`src/rtl/multi_cycle_cpu.sv`:
```
// multi_cycle_cpu: five-state multi-cycle MIPS-subset CPU with a 32-entry register file.
// Define MULTI_CYCLE_CPU_BRANCH_EN to add beq/bne/j; otherwise those opcodes run as 3-cycle NOPs.
module multi_cycle_cpu #(
    parameter int DATA_W  = 32,
    parameter int IMEM_AW = 6,
    parameter int DMEM_AW = 6
) (
    input  logic               clk_i,
    input  logic               rst_i,
    output logic [IMEM_AW-1:0] imem_addr_o,
    input  logic [31:0]        imem_data_i,
    output logic [DMEM_AW-1:0] dmem_addr_o,
    output logic [DATA_W-1:0]  dmem_wdata_o,
    output logic               dmem_we_o,
    input  logic [DATA_W-1:0]  dmem_rdata_i,
    output logic [DATA_W-1:0]  alu_out_o,
    output logic               alu_of_o,
    output logic               alu_zf_o,
    output logic [2:0]         state_o,
    output logic               instr_done_o
);
    localparam int PW = IMEM_AW + 2;
    localparam logic [5:0] OP_R = 6'h00, OP_ADDI = 6'h08, OP_ANDI = 6'h0C, OP_ORI = 6'h0D;
    localparam logic [5:0] OP_LW = 6'h23, OP_SW = 6'h2B;

    typedef enum logic [2:0] {FETCH = 3'd0, DECODE = 3'd1, EXEC = 3'd2, MEM = 3'd3, WB = 3'd4} state_e;

    state_e            state_q;
    logic [PW-1:0]     pc_q, pc_exec;
    logic [31:0]       ir_q;
    logic [DATA_W-1:0] a_q, b_q, imm_q, alu_q;
    logic              of_q, zf_q, we_q, done_q;
    logic [DATA_W-1:0] rf_q [32];
    logic [DATA_W-1:0] alu_d, zimm;
    logic              of_d, alu_en;
    logic [5:0]        op, fn;
    logic [4:0]        wdst;

    // Instructions that finish in EXEC: unknown opcodes/functs and control transfers.
    function automatic logic short_op(input logic [5:0] o, input logic [5:0] f);
        return (o == OP_R) ? !(f inside {6'h00, 6'h20, 6'h22, 6'h24, 6'h25, 6'h26, 6'h27, 6'h2A})
                           : !(o inside {OP_ADDI, OP_ANDI, OP_ORI, OP_LW, OP_SW});
    endfunction

    always_comb begin
        op     = ir_q[31:26];
        fn     = ir_q[5:0];
        zimm   = DATA_W'(ir_q[15:0]);
        alu_d  = '0;
        of_d   = 1'b0;
        alu_en = !short_op(op, fn);
        wdst   = (op == OP_R) ? ir_q[15:11] : ir_q[20:16];
        if (op == OP_R) begin
            case (fn)
                6'h20: begin
                    alu_d = a_q + b_q;
                    of_d  = (a_q[DATA_W-1] == b_q[DATA_W-1]) && (alu_d[DATA_W-1] != a_q[DATA_W-1]);
                end
                6'h22: begin
                    alu_d = a_q - b_q;
                    of_d  = (a_q[DATA_W-1] != b_q[DATA_W-1]) && (alu_d[DATA_W-1] != a_q[DATA_W-1]);
                end
                6'h24:   alu_d = a_q & b_q;
                6'h25:   alu_d = a_q | b_q;
                6'h26:   alu_d = a_q ^ b_q;
                6'h27:   alu_d = ~(a_q | b_q);
                6'h2A:   alu_d = DATA_W'($signed(a_q) < $signed(b_q));
                6'h00:   alu_d = b_q << ir_q[10:6];
                default: alu_d = '0;
            endcase
        end else begin
            case (op)
                OP_ADDI: begin
                    alu_d = a_q + imm_q;
                    of_d  = (a_q[DATA_W-1] == imm_q[DATA_W-1]) && (alu_d[DATA_W-1] != a_q[DATA_W-1]);
                end
                OP_ANDI:      alu_d = a_q & zimm;
                OP_ORI:       alu_d = a_q | zimm;
                OP_LW, OP_SW: alu_d = a_q + imm_q;
                default:      alu_d = '0;
            endcase
        end
`ifdef MULTI_CYCLE_CPU_BRANCH_EN
        pc_exec = ((op == 6'h04 && a_q == b_q) || (op == 6'h05 && a_q != b_q)) ? pc_q + {imm_q[PW-3:0], 2'b00}
                : (op == 6'h02) ? {ir_q[PW-3:0], 2'b00} : pc_q;
`else
        pc_exec = pc_q;
`endif
    end

    always_ff @(posedge clk_i) begin
        if (rst_i) begin
            state_q <= FETCH;
            pc_q    <= '0;
            ir_q    <= '0;
            a_q     <= '0;
            b_q     <= '0;
            imm_q   <= '0;
            alu_q   <= '0;
            of_q    <= 1'b0;
            zf_q    <= 1'b0;
            we_q    <= 1'b0;
            done_q  <= 1'b0;
            for (int i = 0; i < 32; i++) rf_q[i] <= '0;
        end else begin
            we_q   <= 1'b0;
            done_q <= 1'b0;
            case (state_q)
                FETCH: begin
                    pc_q    <= pc_q + PW'(4);
                    state_q <= DECODE;
                end
                DECODE: begin
                    ir_q    <= imem_data_i;
                    a_q     <= rf_q[imem_data_i[25:21]];
                    b_q     <= rf_q[imem_data_i[20:16]];
                    imm_q   <= DATA_W'($signed(imem_data_i[15:0]));
                    done_q  <= short_op(imem_data_i[31:26], imem_data_i[5:0]);
                    state_q <= EXEC;
                end
                EXEC: begin
                    if (alu_en) begin
                        alu_q <= alu_d;
                        of_q  <= of_d;
                        zf_q  <= (alu_d == '0);
                    end
                    pc_q    <= pc_exec;
                    we_q    <= (op == OP_SW);
                    done_q  <= (op == OP_SW) || (alu_en && op != OP_LW);
                    state_q <= !alu_en ? FETCH : (op == OP_LW || op == OP_SW) ? MEM : WB;
                end
                MEM: begin
                    done_q  <= (op == OP_LW);
                    state_q <= (op == OP_LW) ? WB : FETCH;
                end
                WB: begin
                    // An overflowing add/sub/addi completes but leaves the register file untouched.
                    if (wdst != 5'd0 && (op == OP_LW || !of_q))
                        rf_q[wdst] <= (op == OP_LW) ? dmem_rdata_i : alu_q;
                    state_q <= FETCH;
                end
                default: state_q <= FETCH;
            endcase
        end
    end

    assign imem_addr_o  = pc_q[PW-1:2];
    assign dmem_addr_o  = alu_q[DMEM_AW+1:2];
    assign dmem_wdata_o = b_q;
    assign dmem_we_o    = we_q && !rst_i;
    assign alu_out_o    = alu_q;
    assign alu_of_o     = of_q;
    assign alu_zf_o     = zf_q;
    assign state_o      = state_q;
    assign instr_done_o = done_q;
endmodule

```
`config.mk`:
```
export PLATFORM = ihp-sg13g2
export DESIGN_NAME = multi_cycle_cpu
export DESIGN_NICKNAME = d
export VERILOG_FILES = /design/src/rtl/multi_cycle_cpu.sv
export SDC_FILE = /design/constraint.sdc
export NUM_CORES = 2
export LEC_CHECK = 0
export BUFFER_PORTS_ARGS = -buffer_cell sg13g2_buf_4
export CAP_MARGIN = 20
export CORE_UTILIZATION = 68
export CTS_CLUSTER_SIZE = 7
export DETAILED_ROUTE_END_ITERATION = 16
export PLACE_DENSITY = 0.88
export REMOVE_ABC_BUFFERS = 1
export SLEW_MARGIN = 20
export SYNTH_ARGS = -nofsm -noshare
export SYNTH_HDL_FRONTEND = slang
export SYNTH_SLANG_ARGS = --single-unit
```
`constraint.sdc`:
```
create_clock -name clk_i -period 7.55 [get_ports clk_i]
set_input_delay 1.51 -clock clk_i [delete_from_list [all_inputs] [get_ports clk_i]]
set_output_delay 1.51 -clock clk_i [all_outputs]
set_load 0.05 [all_outputs]
```
==> run_results.csv <==
group,metric,value,unit
sta,clock.fmax,231,MHz
die,ios,149,
critical_path,cp_cell_sequence,"buf_4 -> buf_1 -> buf_1 -> buf_1 -> buf_1 -> buf_1 -> buf_1 -> buf_1 -> mux4_1 -> mux4_1 -> mux2_1 -> nand2_1 -> a21oi_1",
cts,numCtsBuffers,211,
layout,syn_to_final_growth,14.9,%
critical_path,worst_ep_required_time,7.85,ns
routing,first_pass_iters,6,
routing,drc_errors,0,
cts,cts_resized,0,
logic_synthesis,synthCells,7135,
cts,clk_latency,0.43,ns
logic_synthesis,synth.cell_area,129000,µm²
critical_path,crit_top_cell,"buf_1",
cts,h-tree-depth,5,
power_and_ir_drop,p_seq_share,52.2,%
routing,viasPerCell,8.48,
grt,grtUsageTotal,22.6,%
cts,cts_hold_buf,0,
logic_synthesis,synth_area_leaders,"dfrbpq_1 (43%), mux4_1 (18%), o21ai_1 (8.8%)",
layout,nFillCells,6055,
place,hpwlAfterDp,268000,µm
logic_synthesis,ys_seq_area_share,43.0,%
routing,wl,401000,µm
routing,vias,73523,
flow_run,drv_cap,0,
grt,grt_pass1_wl,575000,µm
power_and_ir_drop,power_frac_comb,8.0,%
critical_path,crit_end,"a_q[23]",
cts,cts_tree,"built",
sta,rsz0062_at_grt,"no",
logic_synthesis,synth_ff_type,"dfrbpq_1",
sta,hold_viol,0,
layout,final_core_util,78.9,%
critical_path,cp-start-kind,"primary input",
sta,setup_viol,0,
layout,final_area,148000,µm²
layout,num-nets-final,8733,
logic_synthesis,synth_commonest_cells,"o21ai_1 (1,245), dfrbpq_1 (1,128), nand3_1 (1,054)",
die,initial_core_util,68.7,%
die,core_area,187000,µm²
logic_synthesis,yosysMostFrequentCell,"o21ai_1",
routing,wl_metal3,159000,µm
grt,grt_pass1_vias,67185,
sta,min_period_over_period,57.2,%
layout,insertedDiodeCount,0,
die,die_x,470,µm
critical_path,timing.rr.start,"ir_q[26]",
logic_synthesis,avgSynthCellArea,18.0,µm²
power_and_ir_drop,powerDensity,106,nW/µm²
hold_path,hp-class,"reg -> reg",
run_status,status,"finished, violations left",
critical_path,worstSetupStartpoint,"imem_data_i[23]",
cts,cts.sink_count,1128,
die,rows,114,
routing,metal2_length,164000,µm
grt,overflow,0,
power_and_ir_drop,power.internal,0.0128,W
critical_path,reg2reg_depth,13,
sta,skew,0.0294,ns
critical_path,max_stage_delay,0.36,ns
critical_path,crit_slowest_cell,"buf_1",
place,port_buffers,148,
logic_synthesis,ys_seq_elements,1128,
grt,grt_start_max_net_pins,17,
die,die_h,470,µm
power_and_ir_drop,p_leak,3680,nW
power_and_ir_drop,p_sw,0.00283,W
critical_path,path_max_fanout,8,
layout,drive_gt1_share,4.61,%
logic_synthesis,yosysTopAreaCellShare,43.0,%
routing,drt_iter0_drc,9991,
critical_path,critical_path_arrival,4.62,ns
die,dieArea,221000,µm²
critical_path,endpoint_kind,"register",
sta,drv_fanout,1,
routing,drtAntennaViolNets,0,
critical_path,ff2ff_setup_slack,3.40,ns
run_status,violations,"max-fanout violations",
sta,worstMarginPinSlew,0.740,ns
cts,cts_root_buffer,"buf_16",
die,n_tap_cell,0,
grt,antenna_found_initial,0,
critical_path,crit_type,"in -> reg",
routing,dr_wl_metal4,74600,µm
logic_synthesis,synth_cell_types,42,
power_and_ir_drop,switching_share,18.1,%
place,placed_area,138000,µm²
sta,slew_violations,0,
power_and_ir_drop,pwr-share-clk,39.8,%
place,routabilityCongestion,0.571,
cts,cts.clk_slew.worst_paths,0.02,ns
cts,cts_max_path_buffers,4,
logic_synthesis,yosysWarnings,1,
sta,period_minus_slack,4.32,ns
critical_path,reg2reg_to,"rf_q[24][18]",
power_and_ir_drop,ir_drop,7.04,mV
routing,wl_per_cell,46.2,µm
logic_synthesis,synth_top_cell_by_area,"dfrbpq_1",
sta,relSlewSlack,70.5,%
cts,cts_setup_buffers,0,
-- power groups by stage --
stage	combinational, W	sequential (W)	clock [W]
final	0.00125	0.00817	0.00622
after global routing	0.00129	0.00817	0.00634
after detailed placement	0.00116	0.00823	0
after global placement	0.00113	0.00823	0
after CTS	0.00118	0.00817	0.00612
after floorplan	0.000671	0.00826	0
-- stage by stage --
| stage | setup slack [ns] | cells | power (W) | hold slack [ns] | TNS [ns] |
|---|---|---|---|---|---|
| 6_report | 3.23 | 8669 | 0.0156 | 0.301 | 0 |
| 5_1_grt | 3.30 | 8669 | 0.0158 | 0.315 | 0 |
| 4_1_cts | 3.45 | 8669 | 0.0155 | 0.299 | 0 |
| 3_5_place_dp | 2.96 | 8454 | 0.00939 | 0.292 | 0 |
| 3_3_place_gp | 3.16 | 8454 | 0.00936 | 0.280 | 0 |
| 2_1_floorplan | -6.17 | 7219 | 0.00893 | 0.271 | -5753.60 |
-- layout by cell type, fill, tap and decap left out, drive strengths merged --
cell type / count
buf: 1449
o21ai: 1245
dfrbpq: 1128
tiehi: 1128
nand3: 1054
mux4: 594
nand2: 369
a21oi: 293
nor2: 245
mux2: 182
a22oi: 123
nor3: 116
inv: 110
nor2b: 109
a221oi: 94
xor2: 57
and2: 51
a21o: 51
nand2b: 48
xnor2: 42
nand4: 38
or2: 35
nor4: 30
and3: 25
and4: 18
nand3b: 14
or3: 12
or4: 9
-- sequential cells by signal, indices dropped and copies added (netlist names) --
| signal | flops |
|---|---|
| alu_zf_o | 1 |
| state_o | 3 |
| alu_of_o | 1 |
| we_q | 1 |
| pc_exec | 6 |
| a_q | 32 |
| rf_q | 992 |
| dmem_wdata_o | 32 |
| alu_out_o | 32 |
| instr_done_o | 1 |
| ir_q | 27 |
-- critical path, delay by kind of cell --
family | cells | cell delay [ns]
buffers and inverters | 8 | 2.28
muxes | 3 | 0.70
AOI/OAI and AO/OA | 1 | 0.08
and+or+nand+nor | 1 | 0.05
-- layout make-up --
| type | count | area, µm² | area share, % |
|---|---|---|---|
| clock buffers | 214 | 9710 | 6.57 |
| repair buffers | 1235 | 10000 | 6.80 |
| tie cells | 1128 | 8190 | 5.54 |
| clock inverters | 1 | 5.44 | 0.00369 |
| flip-flops and latches | 1128 | 55300 | 37.4 |
| inverters | 109 | 597 | 0.404 |
| multi-input cells | 4854 | 63900 | 43.3 |
-- metal layers --
layer   share of wire, %  GRT usage [%]  vias to the layer above
Metal3                40           32.0                     8835
Metal4                19           7.31                      392
Metal5              0.90          0.236                        -
Metal1                 -              -                    29747
Metal2                41           53.6                    34549
-- worst min path at each step --
stage	start	end	slack (ns)	cells after the start
finish	rf_q[24][15]	rf_q[24][15]	0.30	2
CTS	rf_q[24][6]	rf_q[24][6]	0.30	2
global placement	dmem_wdata_o[12]	dmem_wdata_o[12]	0.28	2
detailed placement	dmem_wdata_o[12]	dmem_wdata_o[12]	0.29	2
global route	rf_q[25][23]	rf_q[25][23]	0.31	2
floorplan	ir_q[16]	ir_q[16]	0.27	2
-- cell families (layout without fill, tap and decap cells) --
logic type | Yosys count | count (layout) | synth area share [%]
DFF | 1128 | 1128 | 43.0
xor gates and xnor gates | 99 | 99 | 1.12
and+or+nand+nor | 2173 | 2173 | 14.9
AOI/OAI and AO/OA | 1806 | 1806 | 13.5
buffers and inverters | 1152 | 1559 | 7.27
other | 1 | 1128 | 0.00565
muxes | 776 | 776 | 20.2
Note: power is estimated with default switching activity, not from simulation.
